File: config.mk
export PLATFORM = ihp-sg13g2
export DESIGN_NAME = router_fsm_ctrl
export DESIGN_NICKNAME = d
export VERILOG_FILES = /design/src/rtl/router_pkg.sv /design/src/rtl/router_fsm_ctrl.sv
export SDC_FILE = /design/constraint.sdc
export NUM_CORES = 1
export LEC_CHECK = 0
export ABC_AREA = 1
export CORE_AREA = 35 35 98 101
export DETAILED_ROUTE_END_ITERATION = 7
export DIE_AREA = 0 0 133 136
export DONT_BUFFER_PORTS = 1
export RECOVER_POWER = 100
export SETUP_SLACK_MARGIN = 0.15
export SYNTH_ARGS = -nofsm -noshare
export SYNTH_HDL_FRONTEND = slang
export SYNTH_SLANG_ARGS = --single-unit
File: constraint.sdc
create_clock -name clk -period 1 [get_ports clk]
set_input_delay 0.05 -clock clk [delete_from_list [all_inputs] [get_ports clk]]
set_output_delay 0.05 -clock clk [all_outputs]
set_load 0.005 [all_outputs]
File: src/rtl/router_pkg.sv
// -----------------------------------------------------------------------------
// router_pkg
//   Shared definitions for the 1x3 router packet-flow controller.
//   - NUM_PORTS / ST_W   : output FIFO count and state register width
//   - router_state_e     : binary-encoded controller states
//   - ADDR_INVALID       : header address that selects no FIFO
//   - sel_port()         : picks one per-FIFO flag by header address;
//                          an invalid address returns 0
// -----------------------------------------------------------------------------
package router_pkg;

    localparam int NUM_PORTS = 3;
    localparam int ST_W      = 3;

    localparam logic [1:0] ADDR_INVALID = 2'b11;

    typedef enum logic [ST_W-1:0] {
        DECODE_ADDRESS     = 3'd0,
        LOAD_FIRST_DATA    = 3'd1,
        LOAD_DATA          = 3'd2,
        LOAD_PARITY        = 3'd3,
        FIFO_FULL_STATE    = 3'd4,
        LOAD_AFTER_FULL    = 3'd5,
        WAIT_TILL_EMPTY    = 3'd6,
        CHECK_PARITY_ERROR = 3'd7
    } router_state_e;

    // An explicit case is used rather than flags[addr] because address 2'b11
    // lies outside the 3-bit flag vector.
    function automatic logic sel_port(input logic [NUM_PORTS-1:0] flags,
                                      input logic [1:0]           addr);
        logic bit_sel;
        bit_sel = 1'b0;
        case (addr)
            2'd0:    bit_sel = flags[0];
            2'd1:    bit_sel = flags[1];
            2'd2:    bit_sel = flags[2];
            default: bit_sel = 1'b0;
        endcase
        return bit_sel;
    endfunction

endpackage

File: src/rtl/router_fsm_ctrl.sv
// -----------------------------------------------------------------------------
// router_fsm_ctrl
//   Packet-flow controller for the 1x3 router. It sequences header decode,
//   payload load, the FIFO-full stall and the parity check, and drives the
//   register stage strobes.
//
//   Ports
//     clk, reset                  rising-edge clock, async active-high reset
//     pkt_valid                   source packet-valid strobe
//     data_in[1:0]                header address bits of the source byte
//     fifo_full                   full flag of the currently selected FIFO
//     fifo_empty_0..2             empty flags of the three FIFOs
//     soft_reset_0..2             timeout soft resets of the three FIFOs
//     parity_done, low_pkt_valid  status returned by the register stage
//     write_enb_reg               write enable toward the selected FIFO
//     detect_add, lfd_state, ld_state, laf_state, full_state, rst_int_reg
//                                 phase strobes (Moore, decoded from state)
//     busy                        back-pressure to the source
//
//   state              | meaning
//   -------------------+----------------------------------------------------
//   DECODE_ADDRESS     | idle; waiting for a valid header (reset state)
//   LOAD_FIRST_DATA    | header byte written to the selected FIFO
//   LOAD_DATA          | payload bytes streaming into the FIFO
//   LOAD_PARITY        | parity byte written after pkt_valid fell
//   FIFO_FULL_STATE    | stalled; selected FIFO is full
//   LOAD_AFTER_FULL    | FIFO drained; write the byte held during the stall
//   WAIT_TILL_EMPTY    | header accepted, but target FIFO still holds data
//   CHECK_PARITY_ERROR | clear the internal parity of the register stage
// -----------------------------------------------------------------------------
module router_fsm_ctrl
    import router_pkg::*;
(
    input  logic       clk,
    input  logic       reset,
    input  logic       pkt_valid,
    input  logic [1:0] data_in,
    input  logic       fifo_full,
    input  logic       fifo_empty_0,
    input  logic       fifo_empty_1,
    input  logic       fifo_empty_2,
    input  logic       soft_reset_0,
    input  logic       soft_reset_1,
    input  logic       soft_reset_2,
    input  logic       parity_done,
    input  logic       low_pkt_valid,
    output logic       write_enb_reg,
    output logic       detect_add,
    output logic       lfd_state,
    output logic       ld_state,
    output logic       laf_state,
    output logic       full_state,
    output logic       rst_int_reg,
    output logic       busy
);

    router_state_e          state_q;
    router_state_e          state_d;
    logic [1:0]             addr_q;
    logic [NUM_PORTS-1:0]   fifo_empty_vec;
    logic [NUM_PORTS-1:0]   soft_reset_vec;
    logic                   hdr_valid;
    logic                   hdr_empty;
    logic                   addr_empty;
    logic                   addr_soft_reset;

    assign fifo_empty_vec = {fifo_empty_2, fifo_empty_1, fifo_empty_0};
    assign soft_reset_vec = {soft_reset_2, soft_reset_1, soft_reset_0};

    // Header decode looks at data_in directly; later states use the latched
    // address so the source byte can move on to payload.
    assign hdr_valid       = pkt_valid && (data_in != ADDR_INVALID);
    assign hdr_empty       = sel_port(fifo_empty_vec, data_in);
    assign addr_empty      = sel_port(fifo_empty_vec, addr_q);
    assign addr_soft_reset = sel_port(soft_reset_vec, addr_q);

    always_ff @(posedge clk or posedge reset) begin
        if (reset) begin
            state_q <= DECODE_ADDRESS;
        end else begin
            state_q <= state_d;
        end
    end

    always_ff @(posedge clk or posedge reset) begin
        if (reset) begin
            addr_q <= 2'b00;
        end else if (state_q == DECODE_ADDRESS && pkt_valid) begin
            addr_q <= data_in;
        end
    end

    always_comb begin
        state_d = state_q;
        // A soft reset from the selected FIFO abandons the packet from any
        // active state; it outranks every normal transition.
        if (state_q != DECODE_ADDRESS && addr_soft_reset) begin
            state_d = DECODE_ADDRESS;
        end else begin
            case (state_q)
                DECODE_ADDRESS: begin
                    if (hdr_valid) begin
                        state_d = hdr_empty ? LOAD_FIRST_DATA : WAIT_TILL_EMPTY;
                    end
                end
                WAIT_TILL_EMPTY: begin
                    if (addr_empty) begin
                        state_d = LOAD_FIRST_DATA;
                    end
                end
                LOAD_FIRST_DATA: begin
                    state_d = LOAD_DATA;
                end
                LOAD_DATA: begin
                    // Full wins over a simultaneous pkt_valid fall; the
                    // register stage flags that case via low_pkt_valid.
                    if (fifo_full) begin
                        state_d = FIFO_FULL_STATE;
                    end else if (!pkt_valid) begin
                        state_d = LOAD_PARITY;
                    end
                end
                FIFO_FULL_STATE: begin
                    if (!fifo_full) begin
                        state_d = LOAD_AFTER_FULL;
                    end
                end
                LOAD_AFTER_FULL: begin
                    if (parity_done) begin
                        state_d = DECODE_ADDRESS;
                    end else if (low_pkt_valid) begin
                        state_d = LOAD_PARITY;
                    end else begin
                        state_d = LOAD_DATA;
                    end
                end
                LOAD_PARITY: begin
                    state_d = CHECK_PARITY_ERROR;
                end
                CHECK_PARITY_ERROR: begin
                    state_d = fifo_full ? FIFO_FULL_STATE : DECODE_ADDRESS;
                end
                default: begin
                    state_d = DECODE_ADDRESS;
                end
            endcase
        end
    end

    always_comb begin
        detect_add    = 1'b0;
        lfd_state     = 1'b0;
        ld_state      = 1'b0;
        laf_state     = 1'b0;
        full_state    = 1'b0;
        rst_int_reg   = 1'b0;
        write_enb_reg = 1'b0;
        busy          = 1'b1;
        case (state_q)
            DECODE_ADDRESS: begin
                detect_add = 1'b1;
                busy       = 1'b0;
            end
            LOAD_FIRST_DATA: begin
                lfd_state     = 1'b1;
                write_enb_reg = 1'b1;
            end
            LOAD_DATA: begin
                ld_state      = 1'b1;
                write_enb_reg = 1'b1;
                busy          = 1'b0;
            end
            LOAD_PARITY: begin
                write_enb_reg = 1'b1;
            end
            FIFO_FULL_STATE: begin
                full_state = 1'b1;
            end
            LOAD_AFTER_FULL: begin
                laf_state     = 1'b1;
                write_enb_reg = 1'b1;
            end
            WAIT_TILL_EMPTY: begin
                busy = 1'b1;
            end
            CHECK_PARITY_ERROR: begin
                rst_int_reg = 1'b1;
            end
            default: begin
                busy = 1'b1;
            end
        endcase
    end

endmodule

==> flow_summary.ini, run 1 <==
[setup_path]
required_ns = 1.03
rr_startpoint = state_q[1]$_DFFE_PP0P_
crit_fanout = 6
critical_path.cell_chain = buf_1 > nand3_1 > nand2_2 > nor2_1 > nand2_1 > nand3_1 > nand2_1
reg2reg_slack_ns = 0.08
r2r_cells = 7
slowest_stage = dfrbpq_2
cp-end-kind = flip-flop
path_class = flip-flop to flip-flop
r2r-end = state_q[1]$_DFFE_PP0P_
cp-start-kind = flip-flop
slowest_delay_ns = 0.22
critPathArrivalTime_ns = 0.94

[synth]
ys_ff_latch = 5
synth.avg_cell_area_sq_um = 10.8
synth_cell_types = 15
syn_inst = 98
ys_warn_count = 1
synth_nets = 112
syn_area_sq_um = 1060
ys_seq_area_frac = 0.230

[floorplanning]
nWellTaps = 0
initial_core_util = 0.280
io_pins = 22
die_height_um = 136
core_sq_um = 3800
die_w_um = 133
row_count = 16
dieArea_sq_um = 18100

[power_and_ir_drop]
pwr-share-comb = 0.541
ir_drop_uv = 5240
switchingPower_mw = 0.567
clock_power_share = 0.086
seqPwrFrac = 0.373
cell_internal_pwr_mw = 0.748
swShare = 0.431
power_density_nw_per_um2 = 1160
leakage_nw = 166

[clocking]
clk-insertion-delay-late_ns = 0.14
numClockSinks = 5
clock-root-buffer = buf_2
cts_made_buffers = 3
cts_tree = built
path_clk_slew_ns = 0.04
htreeDepth = 1
clockBufferDepth = 2

[final_layout]
drive_above_1_share = 0.230
layout_commonest_cell = nand2_1
fill_cells = 290
stdcell_count = 113
final_cell_area_sq_um = 1130
ff_latch_area_sq_um = 252
n_antenna_cell = 0
nets = 128
multiInputGateArea_sq_um = 650
layout_common_cells = nand2_1 (23), nand3_1 (15), inv_1 (14)
syn_to_final_growth_pct = 6.49

[timing]
finalHoldViolCount = 0
skew_ns = 0.000910
drv_fanout = 0
period_minus_slack_ns = 0.915
finalMaxSlewViolations = 0
fin_crit_sh = 0.915
relSlewSlack = 0.926
finalSetupViolations = 0
setup_tns_ns = 0
tightest_slew_ns = 0.186
max_freq_mhz = 1090
rsz0062_at_grt = yes

[detailed_routing]
drc = 0
drt_pass1_iterations = 4
dr_total_vias = 621
wl_metal3_um = 1040
ant_nets = 0
finalWirelength_um = 2690
vias_per_cell = 5.50
wl_per_cell_um = 23.8
wl_metal4_um = 23
drt_iter0_drc = 28
wl_metal2_um = 1630

[global_routing]
first_global_vias = 643
antenna_found_initial = 0
grt_first_pass_wirelength_um = 3970
grt_overflow = 0
grt_max_degree = 8
grt_usage = 0.0208

[min_path]
hold-path-cell-count = 2
hold_class = input pin to flip-flop
worstHoldStart = data_in[0]
hold_end = addr_q[0]$_DFFE_PP0P_

[place]
gp_congestion = 0.472
placed_cells_incl_taps = 100
dpl.hpwl_um = 2260
io_buffers = 0
postPlaceCellArea_sq_um = 1000

[status]
outcome = finished clean

[run]
cap_viol_max_count = 0
[through the flow]
| stage | setup WS, ns | hold slack [ns] | util | power [mW] |
|---|---|---|---|---|
| after floorplan | 0.155 | 0.164 | - | 1.06 |
| after global placement | 0.0682 | 0.176 | 0.264 | 1.09 |
| after detailed placement | 0.0185 | 0.174 | 0.264 | 1.11 |
| after CTS | 0.123 | 0.0166 | 0.285 | 1.29 |
| after global routing | 0.0288 | 0.0160 | 0.298 | 1.44 |
| final | 0.0845 | 0.0238 | 0.298 | 1.31 |
[registers in the layout, summed over array words and instances, names as in the netlist]
name,cells
addr_q,2
state_q,3
[timing repair]
item                                   4_1_cts  5_1_grt
gates resized for setup                      8        5
pin swaps                                    4        5
endpoints found under the hold margin        0        0
setup endpoints to repair                    3        6
setup buffers                                4        5
hold buffers                                 0        0
gates cloned                                 0        0
[critical path, delay by kind of cell (launching register included)]
family                 cells  cell delay, ns
DFF                        1            0.22
and+or+nand+nor            6            0.46
buffers and inverters      1            0.13
[worst max-delay path by stage]
| stage | start | to | slack (ns) | cells after the start |
|---|---|---|---|---|
| after global placement | state_q[2]$_DFFE_PP0P_ | state_q[1]$_DFFE_PP0P_ | 0.07 | 6 |
| after CTS | state_q[2]$_DFFE_PP0P_ | state_q[2]$_DFFE_PP0P_ | 0.12 | 8 |
| after floorplan | state_q[2]$_DFFE_PP0P_ | state_q[1]$_DFFE_PP0P_ | 0.15 | 7 |
| final | state_q[1]$_DFFE_PP0P_ | state_q[1]$_DFFE_PP0P_ | 0.08 | 7 |
| after global routing | state_q[1]$_DFFE_PP0P_ | state_q[1]$_DFFE_PP0P_ | 0.03 | 7 |
| after detailed placement | state_q[2]$_DFFE_PP0P_ | state_q[1]$_DFFE_PP0P_ | 0.02 | 8 |
[routing by layer]
layer	up-vias	GRT usage	share of wire
Metal5	-	0	0
Metal4	0	0	0.0086
Metal3	9	0.0321	0.39
Metal2	274	0.0538	0.61
Metal1	338	-	-
[Yosys cell counts]
library cell,instances,area share
inv_1,13,0.067
buf_16,2,0.085
nor2_1,15,0.10
inv_4,2,0.020
o21ai_1,2,0.017
nor3_2,1,0.015
inv_2,1,0.0068
dfrbpq_1,5,0.23
nand2_1,26,0.18
nor2_2,3,0.031
a21oi_1,5,0.043
nand2_2,3,0.031
nor3_1,4,0.034
nand3_1,15,0.13
nor2b_2,1,0.012
[layout make-up]
type / instances / area share
multi-input cells: 75 / 0.574
flip-flops and latches: 5 / 0.223
inverters: 16 / 0.0881
repair buffers: 13 / 0.0865
clock buffers: 3 / 0.0240
clock inverters: 1 / 0.00481
[power by group through the flow]
| stage | Combinational, mW | Clock [mW] | Sequential (mW) |
|---|---|---|---|
| 2_1_floorplan | 0.590 | 0 | 0.470 |
| 3_3_place_gp | 0.600 | 0 | 0.493 |
| 3_5_place_dp | 0.610 | 0 | 0.499 |
| 4_1_cts | 0.677 | 0.115 | 0.495 |
| 5_1_grt | 0.813 | 0.126 | 0.500 |
| 6_report | 0.711 | 0.113 | 0.491 |
[logic make-up after synthesis]
| family | share of synthesized area |
|---|---|
| AOI/OAI and AO/OA | 0.0597 |
| buffers and inverters | 0.179 |
| and+or+nand+nor | 0.531 |
| DFF | 0.230 |
Power figures use the tool's default switching activity.
==> run 2, diff against run 1 <==
ABC_AREA = unset   (was 1)
==> run 2 against run 1 <==
Compared with the run above:
- die area stayed put
- area after synthesis fell by 16%
- sequential cell count unchanged
- worst setup slack worse by 0.080 ns
- critical path depth is 1 lower
- register-to-register slack worse by 0.08 ns
- critical path type unchanged
- largest cell class unchanged
==> flow_summary.ini, run 2 <==
[detailed_routing]
wl_per_cell_um = 31.8
wl_metal2_um = 1480
drc = 0
wl_metal3_um = 1140
drt_iter0_drc = 20
ant_nets = 0
wl_metal4_um = 52
vias_per_cell = 6.18
drt_pass1_iterations = 4
finalWirelength_um = 2670
dr_total_vias = 519

[min_path]
hold_class = input pin to flip-flop
worstHoldStart = data_in[0]
hold_end = addr_q[0]$_DFFE_PP0P_
hold-path-cell-count = 2

[synth]
ys_seq_area_frac = 0.275
synth.area.top_cells = dfrbpq_1 (27%), a221oi_1 (8.1%), mux2_1 (8.1%), o21ai_1 (8.1%), nor2_1 (6.5%)
syn_inst = 69
synth_cell_types = 18
synth_nets = 83
yosysTopAreaCell = dfrbpq_1
synth_common_cells = inv_1 (8), nor2_1 (8), o21ai_1 (8)
synth_top_area_share = 0.275
ys_warn_count = 1
syn_area_sq_um = 891
ys_ff_latch = 5
synth.avg_cell_area_sq_um = 12.9
synthFlopType = dfrbpq_1

[final_layout]
n_antenna_cell = 0
nets = 99
largest_register_ff_count = 3
top_register = state_q
layout_common_cells = buf_1 (9), o21ai_1 (8)
layout_commonest_cell = buf_1
final_cell_area_sq_um = 1010
drive_above_1_share = 0.238
syn_to_final_growth_pct = 13.6
reg_top3 = state_q x3, addr_q x2

[power_and_ir_drop]
leakage_nw = 177
finalPower_mw = 1.41
swShare = 0.373
cell_internal_pwr_mw = 0.886
switchingPower_mw = 0.527
clock_power_share = 0.086
ir_drop_uv = 4190
seqPwrFrac = 0.342
pwr-share-comb = 0.572
power_density_nw_per_um2 = 1400

[timing]
period_minus_slack_ns = 0.995
finalHoldViolCount = 0
fin_crit_sh = 0.995
finalMaxSlewViolations = 0
finalSetupViolations = 0
rsz0062_at_grt = yes
max_freq_mhz = 1000
drv_fanout = 0
skew_ns = 0.00470
tightest_slew_ns = 0.190
relSlewSlack = 0.924

[setup_path]
required_ns = 1.03
cp-end-kind = flip-flop
cp-start-kind = flip-flop
critPathTopFamily = multiplexers
critPathArrivalTime_ns = 1.03
path_buf_inv = 1
slowest_stage = dfrbpq_2
r2r-end = state_q[2]$_DFFE_PP0P_
reg2reg_slack_ns = 0.005
crit_fanout = 4
critical_path.cell_chain = mux2_1 > a221oi_1 > a221oi_1 > buf_2 > mux2_1 > nor2_2
slowest_delay_ns = 0.20
r2r_cells = 6
path_class = flip-flop to flip-flop
rr_startpoint = addr_q[0]$_DFFE_PP0P_

[clocking]
path_clk_slew_ns = 0.04
clock-root-buffer = buf_2
clockBufferDepth = 2
cts_made_buffers = 3
clk-insertion-delay-late_ns = 0.15
numClockSinks = 5
cts_tree = built
htreeDepth = 1
cts-hold-fix-buffers = 0

[global_routing]
first_global_vias = 509
grt_overflow = 0
antenna_found_initial = 0
grt_first_pass_wirelength_um = 3660
grt_usage = 0.0200
grt_max_degree = 9

[floorplanning]
die_w_um = 133
nWellTaps = 0
io_pins = 22
die_height_um = 136
core_sq_um = 3800
dieArea_sq_um = 18100
initial_core_util = 0.234
row_count = 16

[place]
postPlaceCellArea_sq_um = 880
io_buffers = 0
dpl.hpwl_um = 2250
gp_congestion = 0.505

[status]
outcome = finished clean

[run]
cap_viol_max_count = 0
[run 2: changes by cell type after synthesis, sizes merged, moves of 6 or more]
cell and delta:
nand2 -22, inv -8, o21ai +6, nand3 -15
nor2 -8
[run 2: cell type report]
cell class              count  area [sq um]
clock buffers               3          27.2
clock inverters             1          5.44
fillers                   277          2790
inverters                   8          47.2
multi-input cells          53           555
flip-flops and latches      5           252
repair buffers             14           125
[run 2: metrics by stage]
| stage | std cells | setup TNS (ns) | setup slack, ns | hold slack (ns) | utilization |
|---|---|---|---|---|---|
| 4_1_cts | 80 | 0 | 0.0181 | 0.0226 | 0.256 |
| 2_1_floorplan | 69 | 0 | 0.0227 | 0.175 | - |
| 6_report | 84 | 0 | 0.00496 | 0.0391 | 0.266 |
| 3_3_place_gp | 73 | -0.00769 | -0.00769 | 0.198 | 0.231 |
| 5_1_grt | 84 | -0.0863 | -0.0476 | 0.0368 | 0.266 |
| 3_5_place_dp | 73 | -0.0782 | -0.0701 | 0.201 | 0.231 |
[run 2: how the worst max path moves through the flow]
stage	startpoint	end	slack (ns)	cells after the start
after floorplan	state_q[1]$_DFFE_PP0P_	state_q[2]$_DFFE_PP0P_	0.02	6
after detailed placement	state_q[2]$_DFFE_PP0P_	state_q[2]$_DFFE_PP0P_	-0.07	5
after CTS	addr_q[0]$_DFFE_PP0P_	state_q[2]$_DFFE_PP0P_	0.02	6
after global routing	addr_q[0]$_DFFE_PP0P_	state_q[1]$_DFFE_PP0P_	-0.05	8
after global placement	addr_q[0]$_DFFE_PP0P_	state_q[2]$_DFFE_PP0P_	-0.008	5
final	addr_q[0]$_DFFE_PP0P_	state_q[2]$_DFFE_PP0P_	0.005	6
[run 2: power groups by stage]
stage                     logic (mW)  clock network [mW]  registers (mW)
after CTS                      0.751               0.123           0.486
after global placement         0.633                   0           0.466
after global routing           0.889               0.133           0.491
after floorplan                0.569                   0           0.439
after detailed placement       0.643                   0           0.475
final                          0.809               0.121           0.483
[run 2: repair_timing]
item,in CTS,in global routing
setup buffers,3,4
resized for setup,11,4
pin swaps,1,1
setup endpoints to repair,6,5
[run 2: metal layers]
layer	vias up	global-route usage	share of wire
Metal5	-	0	0
Metal4	0	0	0.019
Metal3	7	0.0291	0.43
Metal2	244	0.0540	0.55
Metal1	268	-	-
[run 2: cell families after synthesis]
group / synth area share
flops: 0.275
mux: 0.0815
compound gates: 0.187
buf+inv: 0.118
simple gates: 0.338
[run 2: worst register-to-register path: stages (launching register included)]
cell	delay [ns]
dfrbpq_2	0.20
mux2_1	0.16
a221oi_1	0.15
a221oi_1	0.06
buf_2	0.11
mux2_1	0.14
nor2_2	0.05
